`src/rtl/cpu_types_pkg.sv`:
```
// +----------------------------------------------------------------------+
// | cpu_types_pkg : shared word, RAM-handshake and bus-controller types  |
// | Revision      : 1.0                                                  |
// +----------------------------------------------------------------------+
`default_nettype none

package cpu_types_pkg;

    typedef logic [31:0] word_t;

    typedef enum logic [1:0] {
        FREE   = 2'd0,
        BUSY   = 2'd1,
        ACCESS = 2'd2,
        ERROR  = 2'd3
    } ramstate_t;

    typedef enum logic [2:0] {
        IDLE   = 3'd0,
        GRANT  = 3'd1,
        WB     = 3'd2,
        SNOOP  = 3'd3,
        C2C    = 3'd4,
        RAMRD  = 3'd5,
        IFETCH = 3'd6
    } bus_state_t;

endpackage

`default_nettype wire

```
`src/rtl/rr_arbiter.sv`:
```
// +----------------------------------------------------------------------+
// | rr_arbiter : picks the first requester strictly after ptr (wrapping) |
// | Revision   : 1.0                                                     |
// +----------------------------------------------------------------------+
`default_nettype none

module rr_arbiter #(
    parameter int N = 2,
    localparam int PW = (N > 1) ? $clog2(N) : 1
) (
    input  logic [N-1:0]  req,
    input  logic [PW-1:0] ptr,
    output logic [PW-1:0] grant,
    output logic          valid
);

    int w_dist;
    int w_best;

    // Distance 0 is the slot right after ptr; ptr itself is the farthest.
    always_comb begin
        grant  = '0;
        valid  = 1'b0;
        w_dist = 0;
        w_best = N;
        for (int j = 0; j < N; j++) begin
            if (req[j]) begin
                w_dist = (j + N - 1 - int'(ptr)) % N;
                if (w_dist < w_best) begin
                    w_best = w_dist;
                    grant  = PW'(j);
                    valid  = 1'b1;
                end
            end
        end
    end

endmodule

`default_nettype wire

```
`src/rtl/snoop_bus_controller.sv`:
```
// +----------------------------------------------------------------------+
// | snoop_bus_controller : N-core RAM arbiter with snooped data reads    |
// | Revision             : 1.0                                           |
// +----------------------------------------------------------------------+
`default_nettype none

module snoop_bus_controller
    import cpu_types_pkg::*;
#(
    parameter int CPUS        = 2,
    parameter int BLOCK_WORDS = 2
) (
    input  logic             CLK,
    input  logic             nRST,
    input  logic [CPUS-1:0]  iREN,
    input  word_t [CPUS-1:0] iaddr,
    output word_t [CPUS-1:0] iload,
    output logic [CPUS-1:0]  iwait,
    input  logic [CPUS-1:0]  dREN,
    input  logic [CPUS-1:0]  dWEN,
    input  word_t [CPUS-1:0] daddr,
    input  word_t [CPUS-1:0] dstore,
    output word_t [CPUS-1:0] dload,
    output logic [CPUS-1:0]  dwait,
    input  logic [CPUS-1:0]  ccwrite,
    output logic [CPUS-1:0]  ccwait,
    output logic [CPUS-1:0]  ccinv,
    output word_t [CPUS-1:0] ccsnoopaddr,
    output logic             ramREN,
    output logic             ramWEN,
    output word_t            ramaddr,
    output word_t            ramstore,
    input  word_t            ramload,
    input  ramstate_t        ramstate
);

    localparam int c_ptr_w = (CPUS > 1) ? $clog2(CPUS) : 1;
    localparam int c_cnt_w = (BLOCK_WORDS > 1) ? $clog2(BLOCK_WORDS) : 1;
    localparam logic [c_cnt_w-1:0] c_last = c_cnt_w'(BLOCK_WORDS - 1);
    localparam logic [c_ptr_w-1:0] c_ptr_rst = c_ptr_w'(CPUS - 1);

    bus_state_t          r_state, w_nstate;
    logic [c_ptr_w-1:0]  r_grant, w_ngrant;
    logic [c_ptr_w-1:0]  r_sup, w_nsup;
    logic [c_ptr_w-1:0]  r_dptr, w_ndptr;
    logic [c_ptr_w-1:0]  r_iptr, w_niptr;
    logic [c_cnt_w-1:0]  r_count, w_ncount;

    logic [c_ptr_w-1:0]  w_dgrant, w_igrant, w_hit_idx;
    logic                w_dvalid, w_ivalid, w_hit, w_acc, w_last;

    rr_arbiter #(.N(CPUS)) u_darb (
        .req   (dREN | dWEN),
        .ptr   (r_dptr),
        .grant (w_dgrant),
        .valid (w_dvalid)
    );

    rr_arbiter #(.N(CPUS)) u_iarb (
        .req   (iREN),
        .ptr   (r_iptr),
        .grant (w_igrant),
        .valid (w_ivalid)
    );

    assign w_acc  = (ramstate == ACCESS);
    assign w_last = (r_count == c_last);

    // Lowest-numbered peer reporting a dirty hit becomes the supplier.
    always_comb begin
        w_hit     = 1'b0;
        w_hit_idx = '0;
        for (int j = CPUS - 1; j >= 0; j--) begin
            if (j != int'(r_grant) && ccwrite[j]) begin
                w_hit     = 1'b1;
                w_hit_idx = c_ptr_w'(j);
            end
        end
    end

    always_ff @(posedge CLK or negedge nRST) begin
        if (!nRST) begin
            r_state <= IDLE;
            r_grant <= '0;
            r_sup   <= '0;
            r_dptr  <= c_ptr_rst;
            r_iptr  <= c_ptr_rst;
            r_count <= '0;
        end else begin
            r_state <= w_nstate;
            r_grant <= w_ngrant;
            r_sup   <= w_nsup;
            r_dptr  <= w_ndptr;
            r_iptr  <= w_niptr;
            r_count <= w_ncount;
        end
    end

    always_comb begin
        w_nstate = r_state;
        w_ngrant = r_grant;
        w_nsup   = r_sup;
        w_ndptr  = r_dptr;
        w_niptr  = r_iptr;
        w_ncount = r_count;
        case (r_state)
            IDLE: begin
                if (w_dvalid) begin
                    w_ngrant = w_dgrant;
                    w_ndptr  = w_dgrant;
                    w_nstate = GRANT;
                end else if (w_ivalid) begin
                    w_ngrant = w_igrant;
                    w_niptr  = w_igrant;
                    w_nstate = GRANT;
                end
            end
            GRANT: begin
                if (dWEN[r_grant])      w_nstate = WB;
                else if (dREN[r_grant]) w_nstate = SNOOP;
                else                    w_nstate = IFETCH;
            end
            SNOOP: begin
                if (!dREN[r_grant]) begin
                    w_nstate = IDLE;
                    w_ncount = '0;
                end else if (w_hit) begin
                    w_nsup   = w_hit_idx;
                    w_nstate = C2C;
                end else begin
                    w_nstate = RAMRD;
                end
            end
            WB, C2C, RAMRD: begin
                if ((r_state == WB) ? !dWEN[r_grant] : !dREN[r_grant]) begin
                    w_nstate = IDLE;
                    w_ncount = '0;
                end else if (w_acc) begin
                    if (w_last) begin
                        w_nstate = IDLE;
                        w_ncount = '0;
                    end else begin
                        w_ncount = r_count + c_cnt_w'(1);
                    end
                end
            end
            IFETCH: begin
                if (!iREN[r_grant] || w_acc) w_nstate = IDLE;
            end
            default: w_nstate = IDLE;
        endcase
    end

    // Every service state is gated by its request so a withdrawn request
    // neither touches the RAM nor releases a wait.
    always_comb begin
        iload       = '0;
        iwait       = '1;
        dload       = '0;
        dwait       = '1;
        ccwait      = '0;
        ccinv       = '0;
        ccsnoopaddr = '0;
        ramREN      = 1'b0;
        ramWEN      = 1'b0;
        ramaddr     = '0;
        ramstore    = '0;
        case (r_state)
            WB: if (dWEN[r_grant]) begin
                ramWEN   = 1'b1;
                ramaddr  = daddr[r_grant];
                ramstore = dstore[r_grant];
                if (w_acc) dwait[r_grant] = 1'b0;
            end
            SNOOP, RAMRD: if (dREN[r_grant]) begin
                for (int j = 0; j < CPUS; j++) begin
                    if (j != int'(r_grant)) begin
                        ccwait[j]      = 1'b1;
                        ccsnoopaddr[j] = daddr[r_grant];
                        if (r_state == SNOOP) ccinv[j] = ccwrite[r_grant];
                    end
                end
                if (r_state == RAMRD) begin
                    ramREN         = 1'b1;
                    ramaddr        = daddr[r_grant];
                    dload[r_grant] = ramload;
                    if (w_acc) dwait[r_grant] = 1'b0;
                end
            end
            C2C: if (dREN[r_grant]) begin
                ccwait[r_sup]      = 1'b1;
                ccinv[r_sup]       = ccwrite[r_grant];
                ccsnoopaddr[r_sup] = daddr[r_grant];
                ramWEN             = 1'b1;
                ramaddr            = daddr[r_sup];
                ramstore           = dstore[r_sup];
                dload[r_grant]     = dstore[r_sup];
                if (w_acc) begin
                    dwait[r_grant] = 1'b0;
                    dwait[r_sup]   = 1'b0;
                end
            end
            IFETCH: if (iREN[r_grant]) begin
                ramREN         = 1'b1;
                ramaddr        = iaddr[r_grant];
                iload[r_grant] = ramload;
                if (w_acc) iwait[r_grant] = 1'b0;
            end
            default: ;
        endcase
    end

endmodule

`default_nettype wire

```
`config.mk`:
```
export PLATFORM = ihp-sg13g2
export DESIGN_NAME = snoop_bus_controller
export DESIGN_NICKNAME = d
export VERILOG_FILES = /design/src/rtl/cpu_types_pkg.sv /design/src/rtl/rr_arbiter.sv /design/src/rtl/snoop_bus_controller.sv
export SDC_FILE = /design/constraint.sdc
export NUM_CORES = 1
export LEC_CHECK = 0
export ABC_AREA = 1
export ABC_CLOCK_PERIOD_IN_PS = 1050
export BUFFER_PORTS_ARGS = -buffer_cell sg13g2_buf_4
export CAP_MARGIN = 20
export CORE_MARGIN = 20
export CORE_UTILIZATION = 44
export DETAILED_ROUTE_END_ITERATION = 6
export MAX_ROUTING_LAYER = Metal4
export PLACE_DENSITY = 0.92
export SYNTH_ARGS = -nofsm -noshare
export SYNTH_HDL_FRONTEND = slang
export SYNTH_HIERARCHICAL = 1
export SYNTH_SLANG_ARGS = --single-unit
export TNS_END_PERCENT = 20
```
`constraint.sdc`:
```
create_clock -name CLK -period 1.05 [get_ports CLK]
set_input_delay 0.0525 -clock CLK [delete_from_list [all_inputs] [get_ports CLK]]
set_output_delay 0.0525 -clock CLK [all_outputs]
set_load 0.005 [all_outputs]
```
==> metrics, run 1 <==
cell area after synthesis=9880 µm²; largest net degree at the start of global routing=9; post-synthesis cell type count=24; status=aborted with a tool error; Seq cells post-synth=8; initial core utilization=46.1%; synth warn=5; CTS sink count=8; width of the die=190 µm; WEP type=primary output; mean post-synth cell area=8.46 µm²; global placement routability congestion=0.779; Error=[ERROR DPL-0038] Utilization greater than 100%, impossible to legalize; Cells after Synth=1,168; Fail Step=5_1_grt; Clock Tree Root=buf_8; sequential-to-total area share from yosys stat=3.97%; H-tree Lvls=1; PortBufs=501; Die Y-Extent=190 µm; row cnt=38; IO Pins=502; Syn Nets=1,404; Clock Path Buffers=2; hpwl dp=48,700 µm; post-GRT worst EP=ccsnoopaddr[45]; Num CTS Buffers=3
-- what timing repair did --
item,in CTS
hold buffers,0
endpoints found under the hold margin,0
resized for setup,101
setup buffers,39
endpoints found under the setup margin,269
pin swaps,19
-- Yosys cell counts --
cell type	instances	share of area, %
buf_4	5	0.73
a21o_1	1	0.13
dfrbpq_1	8	4.0
nand3_1	50	4.6
inv_2	3	0.22
nor2_2	4	0.44
buf_1	39	2.9
nand2b_1	18	1.7
inv_1	122	6.7
nor3_1	4	0.37
a22oi_1	48	5.3
buf_8	15	3.6
or2_1	2	0.18
nand2_1	449	33
nand4_1	3	0.33
inv_4	2	0.22
o21ai_1	236	22
nand2_2	7	0.77
nor2b_1	48	4.4
buf_2	32	2.9
nor2_1	46	3.4
a21oi_2	2	0.29
a21oi_1	23	2.1
mux2_1	1	0.18
-- per-stage QoR --
stage	cell area [µm²]	hold WS [ns]	setup WS, ns	instances	utilization, %
CTS	20000	0.152	-0.234	1838	93.1
floorplan	9880	0.150	0.0841	1168	-
detailed placement	18800	0.281	-0.173	1798	87.9
global placement	18800	0.279	-0.110	1798	87.9
-- logic make-up after synthesis --
logic type	share of synthesized area [%]
flip-flops	3.97
AO/OA/AOI/OAI	29.5
buffers and inverters	17.3
AND/OR/NAND/NOR	49.1
multiplexers	0.184
==> run 2: changes to the inputs <==
- CORE_UTILIZATION: 44 -> 30
- MAX_ROUTING_LAYER: Metal4 -> not set
- PLACE_DENSITY: 0.92 -> not set
- PLACE_DENSITY_LB_ADDON: not set -> 0.15
==> metrics, run 2 <==
global placement routability congestion=0.640; IO Pins=502; Worst EP required=1.00 ns; total congestion overflow=0; Final Skew=0.00176 ns; RSZ-0062 raised after global routing=true; Clk pin slew, worst setup/hold paths=0.02 ns; DIE AREA=49,100 µm²; WL Metal3=23,400 µm; min Tclk post-route=1.32 ns; Post-route DRC=0; hpwl dp=47,000 µm; CP Class=reg2out; max-slew violation count=0; Vias=10.1k; Leakage=953 nW; CTS tree=done; FMAX=0.760 GHz; all-layer global routing usage=13.4%; Cells after Synth=1,168; H-tree Lvls=1; width of the die=222 µm; crit path capture type=output pin; power per standard cell area=470 nW/µm²; cell area after synthesis=9880 µm²; PortBufs=501; Clock Tree Root=buf_8; Synth area leader=nand2_1; Detailed Routing Iterations Pass 1=5; Core Footprint=32,100 µm²; Clock Path Buffers=2; flop2flop setup slack=-0.16 ns; row cnt=47; total power=9.56 mW; share of cells above drive strength 1=43.0%; WL final=52,800 µm; crit path DAT=1.26 ns; FF-to-FF End=r_state[0]$_DFFE_PN0P_; pre-CTS WS=-0.136 ns; Fillers=1,883; Worst-Skew Late Latency=0.12 ns; synth warn=5; nets=2,067; mean post-synth cell area=8.46 µm²; Fin. Hold Viols=0; vias per cell=5.51; CP Launch Type=flop; initial core utilization=30.7%; share of the synthesized area in the top cell type=33.0%; worst vdd ir=0.0159 V; wire length of the first global-routing pass=74,300 µm; sequential-to-total area share from yosys stat=3.97%; CTS sink count=8; uppermost layer routed=Metal5; vias in the first global route=9,864; Num CTS Buffers=3; most flop-heavy register=r_state; Syn Nets=1,404; Metal2 wire length=27,200 µm; failing checks=setup timing; initial antenna violation count=0; period utilisation layout=125%; dpl cell area=18,800 µm²; max_slew headroom=90.7%; most common cell in the synthesized netlist=nand2_1; Main synth FF type=dfrbpq_1; Setup-failing EPs final=267; most frequent cells in the layout=buf_4, nand2_1, o21ai_1, inv_1, nand2_2; Synth area leaders=nand2_1, o21ai_1, inv_1; wire per inst=28.9 µm; hold slack=0.154 ns; HP Class=in2async; Crit. Startpoint=r_state[2]$_DFFE_PN0P_; Area Growth Syn to Fin=106%; setup ws final=-0.266 ns; largest net degree at the start of global routing=9; Worst-Margin Slew=0.232 ns; DR WL Metal4=2200 µm; commonest non-fill, non-tap cell in the layout=buf_4; R2R depth=14; Antenna Cells=0; CP endpoint=ramaddr[13]; Routed Antenna Nets=0; Crit Path Max Fanout=8; Seq cells post-synth=8; reg2reg start=r_state[2]$_DFFE_PN0P_; TAP cells=0; status=complete, but fails checks; drt first-iter violations=481; post-synthesis cell type count=24; number of flip-flops in the largest register=3; list of most frequent post-synthesis cells=nand2_1, o21ai_1, inv_1, nand3_1; Post-CTS Hold Fix Bufs=0; Max Cap Viol=0; Die Y-Extent=222 µm; pins over their fanout limit=0; Design Area, Final=20,300 µm²
## run 2: cell counts after synthesis
No cell type changed its count.
## run 2: how the worst min path moves through the flow
stage | from | to | slack, ns | cells after the start
after floorplan | nRST | r_count$_DFFE_PN0P_ | 0.15 | 0
after global placement | nRST | r_sup$_DFFE_PN0P_ | 0.28 | 1
after detailed placement | nRST | r_sup$_DFFE_PN0P_ | 0.28 | 1
after CTS | nRST | r_state[0]$_DFFE_PN0P_ | 0.15 | 1
after global routing | nRST | r_state[0]$_DFFE_PN0P_ | 0.15 | 1
final | nRST | r_state[0]$_DFFE_PN0P_ | 0.15 | 1
## run 2: cells by family after synthesis
| family | after synthesis | synth area share (%) |
|---|---|---|
| simple gates | 631 | 49.1 |
| compound gates | 310 | 29.5 |
| buf+inv | 218 | 17.3 |
| flops | 8 | 3.97 |
| mux | 1 | 0.184 |
## run 2: layout make-up
class | instances | area (µm²) | share of cell area, %
flip-flops and latches | 8 | 401 | 1.97
clock buffers | 3 | 70.8 | 0.348
inverters | 127 | 715 | 3.51
multi-input cells | 942 | 8160 | 40.1
repair buffers | 749 | 11000 | 54.1
## run 2: what timing repair did
action / CTS / global route
setup buffers: 21 / 8
gates resized for setup: 110 / 99
pin swaps: 30 / 25
setup endpoints to repair: 268 / 269
## run 2: per-stage QoR
stage          utilization [%]  std cells  setup TNS (ns)
5_1_grt                   63.3       1829          -67.67
3_3_place_gp              58.6       1801          -11.60
3_5_place_dp              58.6       1801          -18.71
4_1_cts                   61.3       1825          -47.18
2_1_floorplan                -       1168               0
6_report                  63.3       1829          -49.50
## run 2: critical path, stage by stage, from the launching register on
cell	delay [ns]
dfrbpq_2	0.20
inv_4	0.03
nor2_2	0.08
nand2_2	0.07
inv_2	0.04
nand2_2	0.08
nor2_2	0.16
buf_8	0.14
buf_8	0.08
a22oi_1	0.10
nand3_1	0.06
buf_4	0.09
## run 2: power breakdown
| group | total, mW | internal [mW] | switching, mW |
|---|---|---|---|
| sequential | 0.707 | 0.608 | 0.0992 |
| combinational | 8.55 | 4.18 | 4.37 |
| clock | 0.300 | 0.210 | 0.0895 |
| total | 9.56 | 5.00 | 4.56 |
## run 2: metal layers
layer   global-route usage, %  up-vias
Metal3                   21.6      334
Metal5                 0.0572        -
Metal2                   33.1     4675
Metal4                  0.181        4
Metal1                      -     5068
No activity file was read; power rests on OpenSTA's default activity.
==> run 3: changes to the inputs <==
==> constraint.sdc (replaced) <==
create_clock -name CLK -period 1.05 [get_ports CLK]
set_input_delay 0.0525 -clock CLK [delete_from_list [all_inputs] [get_ports CLK]]
set_output_delay 0.0525 -clock CLK [all_outputs]
set_load 0.1 [all_outputs]
==> metrics, run 3 (synthesis gave the netlist of run 2 again) <==
PortBufs=501; CP Class=reg2out; RSZ-0062 raised after global routing=true; hpwl dp=46,400 µm; CTS tree=done; total congestion overflow=0; register area=401 µm²; largest net degree at the start of global routing=9; power per standard cell area=619 nW/µm²; nets=2,065; max_slew headroom=89.3%; uppermost layer routed=Metal5; Metal2 wire length=28,000 µm; wire length of the first global-routing pass=77,900 µm; pins over their fanout limit=0; Clock Tree Root=buf_8; Leakage=935 nW; hold slack=0.147 ns; width of the die=222 µm; Slowest cell on crit path=o21ai_1; Setup-failing EPs final=269; Worst-Skew Late Latency=0.12 ns; WL final=56,800 µm; crit path DAT=1.37 ns; CTS sink count=8; Routed Antenna Nets=0; Vias=10.4k; vias in the first global route=10.1k; FF-to-FF End=r_state[1]$_DFFE_PN0P_; Num CTS Buffers=3; most flop-heavy register=r_state; row cnt=47; flop2flop setup slack=-0.09 ns; global placement routability congestion=0.655; CP Cell Sequence=inv_4 -> buf_1 -> buf_4 -> buf_2 -> nand2_1 -> o21ai_1 -> buf_8; Fillers=1,548; failing checks=setup timing; CP Launch Type=flop; pre-CTS WS=-0.250 ns; Clk pin slew, worst setup/hold paths=0.02 ns; commonest non-fill, non-tap cell in the layout=nand2_1; IO Pins=502; Final Skew=0.000446 ns; number of flip-flops in the largest register=3; WL Metal3=25,900 µm; Fin. Hold Viols=0; Antenna Cells=0; status=complete, but fails checks; wire per inst=31.1 µm; Worst-Margin Slew=0.268 ns; Area Growth Syn to Fin=131%; Post-CTS Hold Fix Bufs=0; Max Cap Viol=0; initial antenna violation count=0; crit path capture type=output pin; Worst EP required=1.00 ns; reg2reg start=r_grant$_DFFE_PN0P_; period utilisation layout=136%; share of cells above drive strength 1=45.6%; Crit Path Max Fanout=8; Detailed Routing Iterations Pass 1=5; most frequent cells in the layout=nand2_1, buf_8, buf_4, o21ai_1, inv_1; setup ws final=-0.376 ns; Clock Path Buffers=2; vias per cell=5.67; TAP cells=0; Multi-input gate area=8360 µm²; R2R depth=10; FMAX=0.701 GHz; family with the most delay on the worst path=buffers and inverters; all-layer global routing usage=14.1%; H-tree Lvls=1; delay of the slowest critical-path stage=0.28 ns; min Tclk post-route=1.43 ns; HP Class=in2async; critical path depth=7; setup_tns=-62.24 ns; drt first-iter violations=663; Core Footprint=32,100 µm²; DIE AREA=49,100 µm²; DR WL Metal4=2840 µm; Crit. Startpoint=r_grant$_DFFE_PN0P_; worst path bufs/invs=5; Post-route DRC=0; worst vdd ir=0.0312 V; max-slew violation count=0; Die Y-Extent=222 µm; initial core utilization=30.7%
==> run 3: cell count changes in the layout (fill, tap and decap cells not counted), sizes merged <==
cell / delta
buf: -2
==> run 3: timing repair <==
action	in CTS	in global routing
gates resized for setup	384	151
setup buffers	15	9
endpoints found under the setup margin	270	273
pin swaps	25	27
==> run 3: worst max-delay path by stage <==
| stage | endpoint | slack (ns) |
|---|---|---|
| floorplan | ramaddr[26] | -0.64 |
| global placement | ramaddr[20] | -0.23 |
| detailed placement | ramaddr[20] | -0.25 |
| CTS | ramaddr[20] | -0.32 |
| global route | dload[15] | -0.44 |
| finish | dload[11] | -0.38 |
==> run 3: cell type report <==
class,instances,area share [%]
Sequential cell,8,1.76
Timing Repair Buffer,747,58.1
Clock buffer,3,0.311
Inverter,127,3.16
Multi-Input combinational cell,942,36.7
==> run 3: power by group <==
group / internal (mW) / switching, mW
Clock: 0.210 / 0.0904
Sequential: 0.608 / 0.0860
Combinational: 5.03 / 8.09
Total: 5.84 / 8.26
==> run 3: metal layers <==
metal / vias to the layer above / GRT usage [%]
Metal5: - / 0
Metal4: 7 / 0.299
Metal1: 5063 / -
Metal2: 4864 / 33.6
Metal3: 424 / 23.6
==> run 3: stage by stage <==
step	area, µm²	total power [mW]	util, %	std cells
global placement	18800	11.6	58.4	1801
global route	22800	14.8	70.9	1827
CTS	21800	13.3	67.9	1819
finish	22800	14.1	70.9	1827
floorplan	9970	7.82	-	1168
detailed placement	18800	11.7	58.4	1802
==> run 4: changes to the inputs <==
- SYNTH_HIERARCHICAL: 1 -> not set
==> metrics, run 4 <==
Clock Tree Root=buf_8; nets=2,092; Clock Path Buffers=2; all-layer global routing usage=14.9%; CTS tree=done; status=complete, but fails checks; CP Class=reg2out; failing checks=setup timing; CP Launch Type=flop; dpl cell area=19,000 µm²; hpwl dp=48,200 µm; most frequent cells in the layout=nand2_1, buf_8, o21ai_1, buf_4, inv_1; initial core utilization=30.9%; Setup-failing EPs final=270; vias in the first global route=10.5k; WL final=58,800 µm; flop2flop setup slack=-0.13 ns; Main synth FF type=dfrbpq_1; family with the most delay on the worst path=buffers and inverters; DIE AREA=49,500 µm²; Design Area, Final=23,600 µm²; IO Pins=502; max_slew headroom=89.8%; R2R depth=10; global placement routability congestion=0.697; number of flip-flops in the largest register=3; delay of the slowest critical-path stage=0.20 ns; largest net degree at the start of global routing=9; crit path DAT=1.36 ns; final non-filler cell total=1,855; Fin. Hold Viols=0; Final Skew=0.00344 ns; period utilisation layout=134%; list of most frequent post-synthesis cells=nand2_1, o21ai_1, inv_1, nor2_1; H-tree Lvls=1; PortBufs=501; Max Cap Viol=0; vias per cell=5.81; initial antenna violation count=0; worst vdd ir=0.0259 V; total congestion overflow=0; Seq cells post-synth=8; Worst-Skew Late Latency=0.12 ns; max-slew violation count=0; worst path bufs/invs=6; CP Cell Sequence=buf_8 -> inv_8 -> nand2_2 -> nand2_2 -> nand2_2 -> buf_8 -> nand2_2 -> buf_8 -> buf_16 -> a22oi_1 -> nand3_1 -> buf_8; Fillers=1,537; sequential-to-total area share from yosys stat=3.93%; Worst EP required=1.00 ns; Area Growth Syn to Fin=136%; CTS sink count=8; Antenna Cells=0; Multi-input gate area=8370 µm²; Clk pin slew, worst setup/hold paths=0.03 ns; HP Class=in2async; FF-to-FF End=r_count$_DFFE_PN0P_; Finished Core Util=72.9%; Slowest cell on crit path=dfrbpq_2; Crit Path Max Fanout=8; mean post-synth cell area=8.54 µm²; FMAX=0.708 GHz; row cnt=47; Num CTS Buffers=3; wire length of the first global-routing pass=82,700 µm; Leakage=913 nW; Core Footprint=32,300 µm²; power per standard cell area=652 nW/µm²; Syn Nets=1,405; Die Y-Extent=222 µm; post-synthesis cell type count=24; share of the synthesized area in the top cell type=33.3%; Post-CTS Hold Fix Bufs=0; Cells after Synth=1,169; placed cells=1,814; Detailed Routing Iterations Pass 1=5; pins over their fanout limit=0; register area=399 µm²; min Tclk post-route=1.41 ns; Synth area leader=nand2_1; commonest non-fill, non-tap cell in the layout=nand2_1; crit path capture type=output pin; Worst-Margin Slew=0.256 ns; most common cell in the synthesized netlist=nand2_1; cell area after synthesis=9990 µm²; Post-route DRC=0; Synth area leaders=nand2_1, o21ai_1, inv_1; width of the die=222 µm; setup ws final=-0.362 ns; share of cells above drive strength 1=46.2%; most flop-heavy register=r_state; reg2reg start=r_state[1]$_DFFE_PN0P_; TAP cells=0; Vias=10.8k; wire per inst=31.7 µm; RSZ-0062 raised after global routing=true; drt first-iter violations=670; Routed Antenna Nets=0; synth warn=1; hold slack=0.153 ns
==> run 4: cell types whose count changed in the layout (fill, tap and decap cells not counted), sizes merged, moves of 5 or more <==
cell	before	now
o21ai	236	251
nand2b	18	30
nand2	456	468
a22oi	48	43
buf	750	778
inv	127	121
nor2b	48	35
nand3	50	43
nand4	3	10
nor2	50	56
a21oi	25	6
==> run 4: logic make-up (layout without fill, tap and decap cells) <==
kind of cell | after synthesis | count (layout) | synth area share [%]
AND/OR/NAND/NOR | 645 | 645 | 50.0
AO/OA/AOI/OAI | 301 | 301 | 28.1
multiplexers | 2 | 2 | 0.363
buffers and inverters | 213 | 899 | 17.6
flip-flops | 8 | 8 | 3.93
==> run 4: layer usage <==
layer	track usage, %	routed length, µm
Metal5	0	96
Metal4	0.887	3380
Metal3	24.9	27400
Metal2	35.1	27900
==> run 4: worst max path at each step <==
stage,from,end,cells past startpoint
final,r_grant$_DFFE_PN0P_,ramaddr[28],12
after global routing,r_grant$_DFFE_PN0P_,ramaddr[28],12
after CTS,r_grant$_DFFE_PN0P_,ramaddr[28],11
after detailed placement,r_grant$_DFFE_PN0P_,ccsnoopaddr[46],10
after global placement,r_grant$_DFFE_PN0P_,ramaddr[0],8
after floorplan,r_grant$_DFFE_PN0P_,ramaddr[25],10
==> run 4: final cells by class <==
class / count / area share, %
multi-input combinational: 948 / 35.5
clock buffer: 4 / 0.331
timing repair buffer: 774 / 59.4
sequential: 8 / 1.69
inverter: 121 / 2.99
==> run 4: worst register-to-register path, stage by stage, from the launching register on <==
cell and delay [ns]:
dfrbpq_2 0.21, inv_2 0.04, buf_2 0.08, nor3_2 0.12, buf_1 0.13, buf_2 0.11
nor2_1 0.07, buf_1 0.08, a21oi_1 0.06, nand2_1 0.08, o21ai_1 0.09
==> run 4: per-stage QoR <==
stage	power [mW]	setup TNS (ns)	setup WS, ns
2_1_floorplan	7.89	-109.25	-0.594
3_3_place_gp	12.0	-30.57	-0.181
3_5_place_dp	12.1	-40.27	-0.298
4_1_cts	14.6	-58.48	-0.313
5_1_grt	16.1	-85.17	-0.417
6_report	15.4	-62.26	-0.362
==> run 4: what timing repair did <==
item	in CTS	in global routing
pin swaps	39	42
endpoints found under the setup margin	270	271
hold endpoints to repair	0	0
gates resized for setup	470	93
setup buffers	32	7
==> run 4: report_power, final <==
group          total [mW]  switching (mW)  internal, mW
clock network       0.309          0.0876         0.221
logic                14.4            8.32          6.03
registers           0.704          0.0928         0.611
total                15.4            8.50          6.86
